File: config.mk
export PLATFORM = asap7
export DESIGN_NAME = seg_p2s_tx_flat
export DESIGN_NICKNAME = d
export VERILOG_FILES = /design/src/rtl/seg_p2s_tx_if.sv /design/src/rtl/seg_p2s_tx.sv /design/src/flat_wrapper.sv
export SDC_FILE = /design/constraint.sdc
export NUM_CORES = 1
export LEC_CHECK = 0
export BUFFER_PORTS_ARGS = -buffer_cell BUFx2_ASAP7_75t_R
export CORE_MARGIN = 1.5
export CORE_UTILIZATION = 62
export CORNER = TC
export DETAILED_ROUTE_END_ITERATION = 8
export PLACE_DENSITY = 0.89
export SLEW_MARGIN = 5
export SYNTH_ARGS = -nofsm -noshare
export SYNTH_HDL_FRONTEND = slang
export SYNTH_SLANG_ARGS = --single-unit
File: constraint.sdc
# times in ps, capacitances in fF
create_clock -name clk -period 465 [get_ports clk]
set_input_delay 93 -clock clk [delete_from_list [all_inputs] [get_ports clk]]
set_output_delay 93 -clock clk [all_outputs]
set_load 0.5 [all_outputs]
File: src/rtl/seg_p2s_tx_if.sv
// ----------------------------------------------------------------------------
// seg_p2s_tx_if
//   Bundles the frame handshake and the serial pin bus of the segment
//   parallel-to-serial transmitter.
//
//   Signals:
//     start     frame request (master -> transmitter)
//     par_data  DATA_BITS segment frame, bit 0 shifted first
//     busy      high while a frame is being shifted
//     done      one-cycle pulse after the last bit has been clocked
//     s_clk     serial clock to the 74HC164 chain
//     s_dat     serial data
//     s_clr_n   chain clear, active-low
//     s_pen     display enable, low while shifting
//
//   Modports:
//     master  the frame source (segment encoder side / testbench)
//     slave   the transmitter itself
// ----------------------------------------------------------------------------
interface seg_p2s_tx_if #(
    parameter int DATA_BITS = 64
);
    logic                 start;
    logic [DATA_BITS-1:0] par_data;
    logic                 busy;
    logic                 done;
    logic                 s_clk;
    logic                 s_dat;
    logic                 s_clr_n;
    logic                 s_pen;

    modport master (
        output start, par_data,
        input  busy, done, s_clk, s_dat, s_clr_n, s_pen
    );

    modport slave (
        input  start, par_data,
        output busy, done, s_clk, s_dat, s_clr_n, s_pen
    );
endinterface

File: src/rtl/seg_p2s_tx.sv
// ----------------------------------------------------------------------------
// seg_p2s_tx
//   Serial transmitter for the segment pattern produced by the hex-to-segment
//   encoder. A frame is captured on a start strobe and shifted LSB-first into
//   the board's external 74HC164 chain with a divided serial clock; the
//   display is blanked while shifting and enabled once the frame is complete.
//
//   Parameters:
//     DATA_BITS  frame length in bits (= serial clocks per frame)
//     CLK_DIV    clk cycles per s_clk half-period, >= 1
//
//   Ports:
//     clk   system clock, rising edge
//     rst   synchronous reset, active-high
//     bus   seg_p2s_tx_if.slave: start, par_data in; busy, done, s_clk,
//           s_dat, s_clr_n, s_pen out
//
//   Optional feature (macro SEG_P2S_AUTO_REFRESH_EN):
//     When defined, a shadow copy of the last transmitted frame is kept and
//     any difference between par_data and the shadow starts a frame while
//     idle, exactly as start would. When undefined, only start sends frames.
// ----------------------------------------------------------------------------
module seg_p2s_tx #(
    parameter int DATA_BITS = 64,
    parameter int CLK_DIV   = 2
) (
    input logic         clk,
    input logic         rst,
    seg_p2s_tx_if.slave bus
);

    localparam int BIT_W = (DATA_BITS > 1) ? $clog2(DATA_BITS) : 1;
    localparam int DIV_W = $clog2(CLK_DIV + 1);

    localparam logic [BIT_W-1:0] BIT_LAST = BIT_W'(DATA_BITS - 1);
    localparam logic [BIT_W-1:0] BIT_ONE  = BIT_W'(1);
    localparam logic [DIV_W-1:0] DIV_LAST = DIV_W'(CLK_DIV - 1);
    localparam logic [DIV_W-1:0] DIV_ONE  = DIV_W'(1);

    typedef enum logic [1:0] {
        IDLE,
        LOW,
        HIGH,
        FIN
    } state_t;

    state_t state;
    state_t state_d;

    logic [DATA_BITS-1:0] shreg;
    logic [BIT_W-1:0]     bit_cnt;
    logic [DIV_W-1:0]     div_cnt;
    logic                 last_bit;
    logic                 frame_sent;
    logic                 clr_n_q;

    logic trigger;
    logic load;
    logic phase_end;

    assign phase_end = (div_cnt == DIV_LAST);

`ifdef SEG_P2S_AUTO_REFRESH_EN
    // Shadow of the last loaded frame; a difference against the live input
    // behaves like a start request while idle.
    logic [DATA_BITS-1:0] shadow;

    assign trigger = bus.start || (bus.par_data != shadow);

    always_ff @(posedge clk) begin
        if (rst) begin
            shadow <= '0;
        end else if (load) begin
            shadow <= bus.par_data;
        end
    end
`else
    assign trigger = bus.start;
`endif

    // State register.
    always_ff @(posedge clk) begin
        if (rst) begin
            state <= IDLE;
        end else begin
            state <= state_d;
        end
    end

    // Next-state logic: each serial bit spends CLK_DIV cycles low and
    // CLK_DIV cycles high; the last high phase leads into the single FIN cycle.
    always_comb begin
        state_d = state;
        load    = 1'b0;
        case (state)
            IDLE: begin
                if (trigger) begin
                    load    = 1'b1;
                    state_d = LOW;
                end
            end
            LOW: begin
                if (phase_end) begin
                    state_d = HIGH;
                end
            end
            HIGH: begin
                if (phase_end) begin
                    state_d = (bit_cnt == BIT_LAST) ? FIN : LOW;
                end
            end
            FIN: begin
                state_d = IDLE;
            end
            default: begin
                state_d = IDLE;
            end
        endcase
    end

    // Output decode. While shifting, s_dat follows the bit at the bottom of
    // the shift register; outside a frame it holds the last bit actually sent.
    always_comb begin
        bus.busy    = 1'b0;
        bus.done    = 1'b0;
        bus.s_clk   = 1'b0;
        bus.s_dat   = last_bit;
        bus.s_pen   = 1'b0;
        bus.s_clr_n = clr_n_q;
        case (state)
            IDLE: begin
                bus.s_pen = frame_sent;
            end
            LOW: begin
                bus.busy  = 1'b1;
                bus.s_dat = shreg[0];
            end
            HIGH: begin
                bus.busy  = 1'b1;
                bus.s_clk = 1'b1;
                bus.s_dat = shreg[0];
            end
            FIN: begin
                bus.done  = 1'b1;
                bus.s_pen = 1'b1;
            end
            default: begin
                bus.busy = 1'b0;
            end
        endcase
    end

    // Datapath: frame capture, divider and bit counters, and the shift
    // register. The bit is latched into last_bit as its high phase ends so
    // the idle line keeps showing it after the register has moved on.
    always_ff @(posedge clk) begin
        if (rst) begin
            shreg      <= '0;
            bit_cnt    <= '0;
            div_cnt    <= '0;
            last_bit   <= 1'b0;
            frame_sent <= 1'b0;
            clr_n_q    <= 1'b0;
        end else begin
            clr_n_q <= 1'b1;
            case (state)
                IDLE: begin
                    if (load) begin
                        shreg   <= bus.par_data;
                        bit_cnt <= '0;
                        div_cnt <= '0;
                    end
                end
                LOW: begin
                    if (phase_end) begin
                        div_cnt <= '0;
                    end else begin
                        div_cnt <= div_cnt + DIV_ONE;
                    end
                end
                HIGH: begin
                    if (phase_end) begin
                        div_cnt  <= '0;
                        last_bit <= shreg[0];
                        shreg    <= shreg >> 1;
                        if (bit_cnt != BIT_LAST) begin
                            bit_cnt <= bit_cnt + BIT_ONE;
                        end
                    end else begin
                        div_cnt <= div_cnt + DIV_ONE;
                    end
                end
                FIN: begin
                    frame_sent <= 1'b1;
                end
                default: begin
                    div_cnt <= '0;
                end
            endcase
        end
    end

endmodule
File: src/flat_wrapper.sv
// flat-port wrapper written by rule: the top's interface ports become plain ports
module seg_p2s_tx_flat 
#(
    parameter int DATA_BITS = 64,
    parameter int CLK_DIV   = 2
)
  (clk, rst, bus_start, bus_par_data, bus_busy, bus_done, bus_s_clk, bus_s_dat, bus_s_clr_n, bus_s_pen);
  seg_p2s_tx_if #(.DATA_BITS(DATA_BITS)) bus_i ();
  input logic clk;
  input logic rst;
  input wire logic [$bits(bus_i.start)-1:0] bus_start;
  input wire logic [$bits(bus_i.par_data)-1:0] bus_par_data;
  output wire logic [$bits(bus_i.busy)-1:0] bus_busy;
  output wire logic [$bits(bus_i.done)-1:0] bus_done;
  output wire logic [$bits(bus_i.s_clk)-1:0] bus_s_clk;
  output wire logic [$bits(bus_i.s_dat)-1:0] bus_s_dat;
  output wire logic [$bits(bus_i.s_clr_n)-1:0] bus_s_clr_n;
  output wire logic [$bits(bus_i.s_pen)-1:0] bus_s_pen;
  assign bus_i.start = bus_start;
  assign bus_i.par_data = bus_par_data;
  assign bus_busy = bus_i.busy;
  assign bus_done = bus_i.done;
  assign bus_s_clk = bus_i.s_clk;
  assign bus_s_dat = bus_i.s_dat;
  assign bus_s_clr_n = bus_i.s_clr_n;
  assign bus_s_pen = bus_i.s_pen;
  seg_p2s_tx #(.DATA_BITS(DATA_BITS), .CLK_DIV(CLK_DIV)) u_core (.clk(clk), .rst(rst), .bus(bus_i));
endmodule
==> results of run 1 <==
-- power groups by stage --
| stage | Sequential, mW | Clock [mW] | Combinational, mW |
|---|---|---|---|
| 2_1_floorplan | 0.248 | 0 | 0.135 |
| 3_3_place_gp | 0.251 | 0 | 0.145 |
| 3_5_place_dp | 0.251 | 0 | 0.146 |
| 4_1_cts | 0.243 | 0.150 | 0.147 |
| 5_1_grt | 0.244 | 0.155 | 0.155 |
| 6_report | 0.243 | 0.150 | 0.148 |
-- per-stage QoR --
step           utilization, %  area [µm²]
4_1_cts                 70.07       71.82
6_report                70.07       71.82
3_5_place_dp            68.05       69.75
2_1_floorplan               -       65.77
5_1_grt                 70.07       71.82
3_3_place_gp            68.05       69.75
-- cells by family (layout without fill, tap and decap cells) --
logic type	after synthesis	in the layout	share of synthesized area (%)
AND/OR/NAND/NOR	161	161	21.79
AO/OA/AOI/OAI	150	150	31.39
buffers and inverters	131	177	12.19
flip-flops	77	77	34.14
XOR/XNOR	2	2	0.4877
-- layout by cell type, fill, tap and decap left out, types with 3 or more instances in the layout --
cell type	count
AND3x1_ASAP7_75t_R	69
AND4x1_ASAP7_75t_R	4
AO21x1_ASAP7_75t_R	4
AO31x2_ASAP7_75t_R	3
AOI211x1_ASAP7_75t_R	64
AOI21x1_ASAP7_75t_R	4
BUFx2_ASAP7_75t_R	80
BUFx3_ASAP7_75t_R	8
BUFx6f_ASAP7_75t_R	3
DFFHQNx1_ASAP7_75t_R	76
INVx1_ASAP7_75t_R	76
INVx3_ASAP7_75t_R	4
NAND2x1_ASAP7_75t_R	8
NOR2x1_ASAP7_75t_R	5
OA211x2_ASAP7_75t_R	4
OA21x2_ASAP7_75t_R	64
OR3x1_ASAP7_75t_R	66
-- cells in the mapped netlist, types with 2 or more instances --
cell,n
AND4x1_ASAP7_75t_R,4
OR3x1_ASAP7_75t_R,66
NOR2x1_ASAP7_75t_R,5
AOI211x1_ASAP7_75t_R,64
BUFx6f_ASAP7_75t_R,9
DFFHQNx1_ASAP7_75t_R,77
OR4x1_ASAP7_75t_R,2
AO21x1_ASAP7_75t_R,4
AO31x2_ASAP7_75t_R,3
NAND2x1_ASAP7_75t_R,8
AND2x2_ASAP7_75t_R,2
AND3x1_ASAP7_75t_R,69
XNOR2x2_ASAP7_75t_R,2
AO32x1_ASAP7_75t_R,2
BUFx2_ASAP7_75t_R,39
AOI21x1_ASAP7_75t_R,4
OA211x2_ASAP7_75t_R,4
INVx1_ASAP7_75t_R,76
OR2x2_ASAP7_75t_R,2
BUFx3_ASAP7_75t_R,4
AO221x1_ASAP7_75t_R,2
OA21x2_ASAP7_75t_R,64
INVx2_ASAP7_75t_R,2
-- worst reg2reg max path, delay by kind of cell (launching register included) --
kind / cells / stage delay (ps)
flip-flops: 1 / 67
buffers and inverters: 3 / 137
AND/OR/NAND/NOR: 2 / 122
AO/OA/AOI/OAI: 1 / 30
-- area by class of cell --
| class | instances | area, µm² |
|---|---|---|
| inverter | 79 | 3.514 |
| multi-input combinational | 313 | 35.30 |
| clock inverter | 3 | 0.2187 |
| fill | 539 | 30.68 |
| timing repair buffer | 82 | 6.313 |
| clock buffer | 13 | 1.852 |
| sequential | 77 | 22.47 |
| tap | 74 | 2.158 |
-- registers in the layout, summed over array words and instances (netlist names) --
register	flops
u_core.last_bit	1
u_core.shreg	64
u_core.state	2
u_core.div_cnt	2
u_core.frame_sent	1
u_core.bus.s_clr_n	1
u_core.bit_cnt	6
-- metal layers --
metal / wire, µm / share of wire [%] / GRT usage (%) / up-vias
M1: - / - / - / 1899
M2: 452 / 35 / 20.40 / 2448
M3: 632 / 49 / 17.39 / 351
M4: 144 / 11 / 2.440 / 64
M5: 62 / 4.8 / 3.601 / 2
M6: 0 / 0 / 0 / 0
M7: 0 / 0 / 0 / -
-- worst paths after layout --
check | end | slack (ps) | cells after the start
max reg2reg | u_core.div_cnt[1] | 97 | 6
max | bus_s_clk | 52 | 4
min reg2reg | u_core.frame_sent | 54 | 1
min | u_core.shreg[63] | 47 | 3
==> report_table.html, run 1 <==
<table>
<tr><th>Metric</th><th>Value</th></tr>
<tr><th colspan="2">Status</th></tr>
<tr><td>Status</td><td>finished clean</td></tr>
<tr><th colspan="2">Critical path</th></tr>
<tr><td>Data required time at the worst endpoint</td><td>372 ps</td></tr>
<tr><td>CP max-delay cell</td><td>DFFHQNx2_ASAP7_75t_R</td></tr>
<tr><td>Endpoint class of the critical path</td><td>primary output</td></tr>
<tr><td>Launch point of the worst reg-to-reg path</td><td>u_core.state[0]</td></tr>
<tr><td>Delay-heaviest family, CP</td><td>buffers and inverters</td></tr>
<tr><td>Crit path top cell by count</td><td>INVx2_ASAP7_75t_R</td></tr>
<tr><td>Maximum net fanout on the critical path</td><td>26</td></tr>
<tr><td>Total buffers and inverters traversed by the critical path</td><td>3</td></tr>
<tr><td>Kind of critical path</td><td>flop to primary output</td></tr>
<tr><td>Peak per-stage delay on the critical path</td><td>95 ps</td></tr>
<tr><td>Launching element type of the critical path</td><td>flop</td></tr>
<tr><td>Crit-path cells</td><td>INVx2 -&gt; NAND2x1 -&gt; INVx2 -&gt; BUFx2</td></tr>
<tr><td>Timing startpoint of the critical path</td><td>u_core.state[1]</td></tr>
<tr><td>WP data arrival</td><td>320 ps</td></tr>
<tr><th colspan="2">Floorplanning</th></tr>
<tr><td>Die width</td><td>13.30 µm</td></tr>
<tr><td>Die Footprint</td><td>176.9 µm²</td></tr>
<tr><td>Placeable Area</td><td>102.5 µm²</td></tr>
<tr><td>Std-Cell Rows</td><td>37</td></tr>
<tr><td>Starting density of the core</td><td>64.17%</td></tr>
<tr><td>Io pins</td><td>73</td></tr>
<tr><td>Vertical die dimension</td><td>13.30 µm</td></tr>
<tr><th colspan="2">Layout</th></tr>
<tr><td>Number of non-filler instances in the completed layout</td><td>641</td></tr>
<tr><td>Area growth from synthesis to layout</td><td>9.200%</td></tr>
<tr><td>Net total in the final layout</td><td>629</td></tr>
<tr><td>Fraction of final layout cells sized beyond drive strength 1</td><td>31.92%</td></tr>
<tr><td>Diode count</td><td>0</td></tr>
<tr><th colspan="2">Route</th></tr>
<tr><td>Drt initial violations</td><td>212</td></tr>
<tr><td>Detail-routed via count per cell</td><td>7.432</td></tr>
<tr><td>Total Routed Length</td><td>1.292 mm</td></tr>
<tr><td>Total number of vias</td><td>4764</td></tr>
<tr><td>Post-detailed-route count of antenna-violating nets</td><td>0</td></tr>
<tr><td>DRC violations left</td><td>0</td></tr>
<tr><td>Wire length per cell after detailed routing</td><td>2.016 µm</td></tr>
<tr><td>Pre-Repair DR Iteration Count</td><td>3</td></tr>
<tr><th colspan="2">Power and ir drop</th></tr>
<tr><td>Leakage power of the design</td><td>54.60 nW</td></tr>
<tr><td>Total power</td><td>0.5403 mW</td></tr>
<tr><td>Switch Pwr</td><td>0.1650 mW</td></tr>
<tr><td>Peak supply drop</td><td>0.003047 V</td></tr>
<tr><td>Cell Pwr Density</td><td>7522 nW/µm²</td></tr>
<tr><td>Portion of total power attributed to sequential cells</td><td>44.9%</td></tr>
<tr><td>Fraction of power spent switching nets</td><td>30.55%</td></tr>
<tr><td>Cell Int Power</td><td>0.3752 mW</td></tr>
<tr><td>Relative contribution of the clock network to total power</td><td>27.7%</td></tr>
<tr><td>Combinational power share</td><td>27.4%</td></tr>
<tr><th colspan="2">CTS</th></tr>
<tr><td>CTS clock-pin slew for the worst setup and hold paths</td><td>39 ps</td></tr>
<tr><td>Worst-case clock buffer depth</td><td>2</td></tr>
<tr><td>Worst-skew pair later-pin latency</td><td>67 ps</td></tr>
<tr><td>Number of setup buffers added after CTS</td><td>0</td></tr>
<tr><td>Hold Buf Count CTS</td><td>0</td></tr>
<tr><td>Clock buffer count from CTS</td><td>9</td></tr>
<tr><td>TritonCTS clock tree</td><td>built</td></tr>
<tr><td>Root Buffer Master</td><td>BUFx2_ASAP7_75t_R</td></tr>
<tr><td>Number of sinks driven by the clock tree</td><td>77</td></tr>
<tr><td>Number of levels the H-tree was split into</td><td>3</td></tr>
<tr><td>Post-CTS Resized</td><td>0</td></tr>
<tr><th colspan="2">STA</th></tr>
<tr><td>Worst clock skew</td><td>5.850 ps</td></tr>
<tr><td>Maximum clock frequency</td><td>2423 MHz</td></tr>
<tr><td>Final worst setup slack</td><td>52.27 ps</td></tr>
<tr><td>Crit share post-route</td><td>88.76%</td></tr>
<tr><td>Setup repair after global routing missed its margin</td><td>no</td></tr>
<tr><td>Actual slew at the worst max-slew pin</td><td>209.2 ps</td></tr>
<tr><td>Post-layout minimum cycle time</td><td>412.7 ps</td></tr>
<tr><td>Max transition margin</td><td>34.62%</td></tr>
<tr><td>Post-route worst hold slack</td><td>46.81 ps</td></tr>
<tr><td>Final number of setup-violating endpoints</td><td>0</td></tr>
<tr><td>Setup TNS Final</td><td>0 ps</td></tr>
<tr><td>Number of hold-slack violations in the final timing report</td><td>0</td></tr>
<tr><td>Pins over their slew limit</td><td>0</td></tr>
<tr><th colspan="2">Synthesis</th></tr>
<tr><td>Number of cells produced by synthesis</td><td>521</td></tr>
<tr><td>Largest cells by area after synthesis</td><td>DFFHQNx1_ASAP7_75t_R 34%, AOI211x1_ASAP7_75t_R 17%, OA21x2_ASAP7_75t_R 9.9%, AND3x1_ASAP7_75t_R 9.2%, OR3x1_ASAP7_75t_R 8.8%</td></tr>
<tr><td>Sequential share of the synthesized area</td><td>34.14%</td></tr>
<tr><td>Cell taking the most area after synthesis</td><td>DFFHQNx1_ASAP7_75t_R</td></tr>
<tr><td>Number of library cell types mapped by synthesis</td><td>30</td></tr>
<tr><td>Cell area after technology mapping</td><td>65.77 µm²</td></tr>
<tr><td>Prevailing post-synth register cell</td><td>DFFHQNx1_ASAP7_75t_R</td></tr>
<tr><td>Number of synthesized register bits</td><td>77</td></tr>
<tr><td>Post-synthesis net count</td><td>588</td></tr>
<tr><td>Per-instance average area after synthesis</td><td>0.1262 µm²</td></tr>
<tr><td>Fraction of registers with async set/reset</td><td>0%</td></tr>
<tr><td>Top-area cell type share of the netlist area</td><td>34.14%</td></tr>
<tr><td>Count of warnings emitted by yosys</td><td>1</td></tr>
<tr><th colspan="2">GRT</th></tr>
<tr><td>Via count of the first global-routing pass</td><td>4522</td></tr>
<tr><td>Total GRT Usage</td><td>8.961%</td></tr>
<tr><td>First-pass GRT wire length</td><td>2.148 mm</td></tr>
<tr><td>GRT overflow</td><td>0</td></tr>
<tr><td>Maximum number of pins on one net before global-route repair</td><td>71</td></tr>
<tr><th colspan="2">Placed design</th></tr>
<tr><td>Detailed-placement wirelength estimate</td><td>831.8 µm</td></tr>
<tr><td>Post-Place Cells</td><td>625</td></tr>
<tr><td>Pre-CTS WS</td><td>125.8 ps</td></tr>
<tr><td>Count of port buffers added during placement</td><td>72</td></tr>
<tr><td>Weighted congestion reported at the end of routability-driven placement</td><td>0.5228</td></tr>
<tr><th colspan="2">Min path</th></tr>
<tr><td>Startpoint of the tightest hold check path</td><td>bus_par_data[63]</td></tr>
<tr><td>Tightest Hold Check Type</td><td>primary input to flop</td></tr>
<tr><th colspan="2">Job</th></tr>
<tr><td>Max-capacitance violation count</td><td>0</td></tr>
</table>
Power figures use the tool's default switching activity.
==> run 2: changes to the inputs <==
Settings changed: RECOVER_POWER set to 25.
==> report_table.html, run 2 (synthesized netlist as in run 1, its figures left out) <==
<table>
<tr><th>Metric</th><th>Value</th></tr>
<tr><th colspan="2">Status</th></tr>
<tr><td>Status</td><td>finished clean (unchanged)</td></tr>
<tr><th colspan="2">Critical path</th></tr>
<tr><td>Endpoint class of the critical path</td><td>primary output (unchanged)</td></tr>
<tr><td>Kind of critical path</td><td>flop to primary output (unchanged)</td></tr>
<tr><td>WP data arrival</td><td>321 ps (was 320 ps)</td></tr>
<tr><td>Peak per-stage delay on the critical path</td><td>95 ps (about the same)</td></tr>
<tr><td>Delay-heaviest family, CP</td><td>buffers and inverters (unchanged)</td></tr>
<tr><td>Total buffers and inverters traversed by the critical path</td><td>3 (unchanged)</td></tr>
<tr><td>CP max-delay cell</td><td>DFFHQNx2_ASAP7_75t_R (unchanged)</td></tr>
<tr><td>Crit path top cell by count</td><td>INVx2_ASAP7_75t_R (unchanged)</td></tr>
<tr><td>Crit-path cells</td><td>INVx2 -&gt; NAND2x1 -&gt; INVx2 -&gt; BUFx2 (unchanged)</td></tr>
<tr><td>Maximum net fanout on the critical path</td><td>26 (unchanged)</td></tr>
<tr><td>Data required time at the worst endpoint</td><td>372 ps (about the same)</td></tr>
<tr><td>Launching element type of the critical path</td><td>flop (unchanged)</td></tr>
<tr><th colspan="2">Layout</th></tr>
<tr><td>Sequential cell area</td><td>22.47 µm² (unchanged)</td></tr>
<tr><td>Commonest non-fill, non-tap cells in the layout</td><td>85 x BUFx2_ASAP7_75t_R, 76 x INVx1_ASAP7_75t_R, 76 x DFFHQNx1_ASAP7_75t_R (was 80 x BUFx2_ASAP7_75t_R, 76 x INVx1_ASAP7_75t_R, 76 x DFFHQNx1_ASAP7_75t_R)</td></tr>
<tr><td>Multi-input gate area</td><td>35.24 µm² (was 35.30 µm²)</td></tr>
<tr><td>Leading registers by flop count</td><td>u_core.shreg: 64 flops, u_core.bit_cnt: 6 flops (unchanged)</td></tr>
<tr><td>Net total in the final layout</td><td>629 (unchanged)</td></tr>
<tr><td>Number of flip-flops in the largest register</td><td>64 (unchanged)</td></tr>
<tr><td>Area growth from synthesis to layout</td><td>8.912% (was 9.200%)</td></tr>
<tr><td>Largest register by flop count</td><td>u_core.shreg (unchanged)</td></tr>
<tr><td>Diode count</td><td>0 (unchanged)</td></tr>
<tr><td>Finished Cell Area</td><td>71.63 µm² (was 71.82 µm²)</td></tr>
<tr><td>Most common cell after layout, fill and taps aside</td><td>BUFx2_ASAP7_75t_R (unchanged)</td></tr>
<tr><td>Fill cell total of the finished layout</td><td>544 (was 539)</td></tr>
<tr><td>Fraction of final layout cells sized beyond drive strength 1</td><td>31.75% (was 31.92%)</td></tr>
<tr><th colspan="2">STA</th></tr>
<tr><td>Post-layout minimum cycle time</td><td>413.8 ps (was 412.7 ps)</td></tr>
<tr><td>Crit share post-route</td><td>89.00% (was 88.76%)</td></tr>
<tr><td>Maximum clock frequency</td><td>2416 MHz (was 2423 MHz)</td></tr>
<tr><td>Final number of setup-violating endpoints</td><td>0 (unchanged)</td></tr>
<tr><td>Pins over their slew limit</td><td>0 (unchanged)</td></tr>
<tr><td>Setup TNS Final</td><td>0 ps (unchanged)</td></tr>
<tr><td>Number of hold-slack violations in the final timing report</td><td>0 (unchanged)</td></tr>
<tr><td>Setup repair after global routing missed its margin</td><td>no (unchanged)</td></tr>
<tr><td>Worst clock skew</td><td>6.031 ps (was 5.850 ps)</td></tr>
<tr><td>Actual slew at the worst max-slew pin</td><td>256.4 ps (was 209.2 ps)</td></tr>
<tr><td>Max transition margin</td><td>19.88% (was 34.62%)</td></tr>
<tr><th colspan="2">CTS</th></tr>
<tr><td>Number of levels the H-tree was split into</td><td>3 (unchanged)</td></tr>
<tr><td>Worst-skew pair later-pin latency</td><td>67 ps (about the same)</td></tr>
<tr><td>Hold Buf Count CTS</td><td>0 (unchanged)</td></tr>
<tr><td>CTS clock-pin slew for the worst setup and hold paths</td><td>39 ps (about the same)</td></tr>
<tr><td>Root Buffer Master</td><td>BUFx2_ASAP7_75t_R (unchanged)</td></tr>
<tr><td>Number of setup buffers added after CTS</td><td>0 (unchanged)</td></tr>
<tr><td>Worst-case clock buffer depth</td><td>2 (unchanged)</td></tr>
<tr><td>Clock buffer count from CTS</td><td>9 (unchanged)</td></tr>
<tr><td>TritonCTS clock tree</td><td>built (unchanged)</td></tr>
<tr><td>Post-CTS Resized</td><td>0 (unchanged)</td></tr>
<tr><td>Number of sinks driven by the clock tree</td><td>77 (unchanged)</td></tr>
<tr><th colspan="2">Floorplanning</th></tr>
<tr><td>Placeable Area</td><td>102.5 µm² (unchanged)</td></tr>
<tr><td>Io pins</td><td>73 (unchanged)</td></tr>
<tr><td>Starting density of the core</td><td>64.17% (unchanged)</td></tr>
<tr><td>Vertical die dimension</td><td>13.30 µm (unchanged)</td></tr>
<tr><td>Std-Cell Rows</td><td>37 (unchanged)</td></tr>
<tr><td>Die Footprint</td><td>176.9 µm² (unchanged)</td></tr>
<tr><td>Die width</td><td>13.30 µm (unchanged)</td></tr>
<tr><th colspan="2">Placed design</th></tr>
<tr><td>Post-place instance area</td><td>69.75 µm² (unchanged)</td></tr>
<tr><td>Weighted congestion reported at the end of routability-driven placement</td><td>0.5228 (unchanged)</td></tr>
<tr><td>Count of port buffers added during placement</td><td>72 (unchanged)</td></tr>
<tr><td>Detailed-placement wirelength estimate</td><td>831.8 µm (unchanged)</td></tr>
<tr><th colspan="2">Route</th></tr>
<tr><td>Drt initial violations</td><td>211 (was 212)</td></tr>
<tr><td>Detail-routed via count per cell</td><td>7.434 (was 7.432)</td></tr>
<tr><td>DRC violations left</td><td>0 (unchanged)</td></tr>
<tr><td>Pre-Repair DR Iteration Count</td><td>4 (was 3)</td></tr>
<tr><td>Total Routed Length</td><td>1.296 mm (was 1.292 mm)</td></tr>
<tr><td>Wire length per cell after detailed routing</td><td>2.022 µm (was 2.016 µm)</td></tr>
<tr><td>Total number of vias</td><td>4765 (was 4764)</td></tr>
<tr><td>Post-detailed-route count of antenna-violating nets</td><td>0 (unchanged)</td></tr>
<tr><th colspan="2">GRT</th></tr>
<tr><td>Via count of the first global-routing pass</td><td>4522 (unchanged)</td></tr>
<tr><td>GRT overflow</td><td>0 (unchanged)</td></tr>
<tr><td>First-pass GRT wire length</td><td>2.148 mm (unchanged)</td></tr>
<tr><td>Maximum number of pins on one net before global-route repair</td><td>71 (unchanged)</td></tr>
<tr><td>Total GRT Usage</td><td>8.961% (unchanged)</td></tr>
<tr><th colspan="2">Power and ir drop</th></tr>
<tr><td>Total power</td><td>0.5398 mW (was 0.5403 mW)</td></tr>
<tr><td>Peak supply drop</td><td>0.003050 V (was 0.003047 V)</td></tr>
<tr><td>Cell Pwr Density</td><td>7536 nW/µm² (was 7522 nW/µm²)</td></tr>
<tr><td>Leakage power of the design</td><td>54.22 nW (was 54.60 nW)</td></tr>
<tr><th colspan="2">Job</th></tr>
<tr><td>Max-capacitance violation count</td><td>0 (unchanged)</td></tr>
<tr><th colspan="2">Min path</th></tr>
<tr><td>Tightest Hold Check Type</td><td>primary input to flop (unchanged)</td></tr>
</table>
-- run 2: cell types whose count changed in the layout (fill, tap and decap cells not counted) --
cell,previous run,this run
BUFx6f_ASAP7_75t_R,3,2
NAND2x1_ASAP7_75t_R,8,9
BUFx2_ASAP7_75t_R,80,85
BUFx3_ASAP7_75t_R,8,4
NAND2x2_ASAP7_75t_R,1,0
-- run 2: stage by stage --
stage / hold WS [ps] / worst slack, ps / util (%) / std cells
global route: 42.24 / 32.62 / 69.89 / 641
CTS: 43.35 / 50.18 / 70.07 / 641
detailed placement: 56.52 / 125.8 / 68.05 / 625
finish: 46.72 / 51.17 / 69.89 / 641
global placement: 55.11 / 131.3 / 68.05 / 625
floorplan: 51.62 / 186.9 / - / 521
-- run 2: layout make-up --
| type | count | share of cell area (%) |
|---|---|---|
| Clock inverter | 3 | 0.3053 |
| Clock buffer | 13 | 2.585 |
| Tap cell | 74 | 3.012 |
| Multi-Input combinational cell | 313 | 49.20 |
| Inverter | 79 | 4.905 |
| Timing Repair Buffer | 82 | 8.630 |
| Sequential cell | 77 | 31.37 |
-- run 2: layer usage --
layer  global-route usage (%)  vias up  wire [µm]
M1                          -     1899          -
M5                      3.601        2         63
M2                      20.40     2458        453
M7                          0        -          0
M4                      2.440       68        137
M3                      17.39      338        640
M6                          0        0          0
-- run 2: worst paths after layout --
check                      end              start  slack, ps  cells after the start
max                  bus_s_clk    u_core.state[1]         51                      4
min reg2reg  u_core.frame_sent  u_core.frame_sent         54                      1
max reg2reg   u_core.shreg[43]    u_core.state[1]         53                      4
min           u_core.shreg[63]   bus_par_data[63]         47                      3
-- run 2: worst reg2reg max path, delay by kind of cell (launching register included) --
| family | cells | stage delay [ps] |
|---|---|---|
| simple gates | 2 | 167 |
| buf+inv | 1 | 97 |
| compound gates | 1 | 44 |
| flops | 1 | 98 |
-- run 2: power breakdown --
group	switching, mW	leakage (nW)	internal (mW)
clock network	0.0722	2.72	0.0774
logic	0.0785	34.1	0.0692
registers	0.0142	17.4	0.228
total	0.165	54.2	0.375
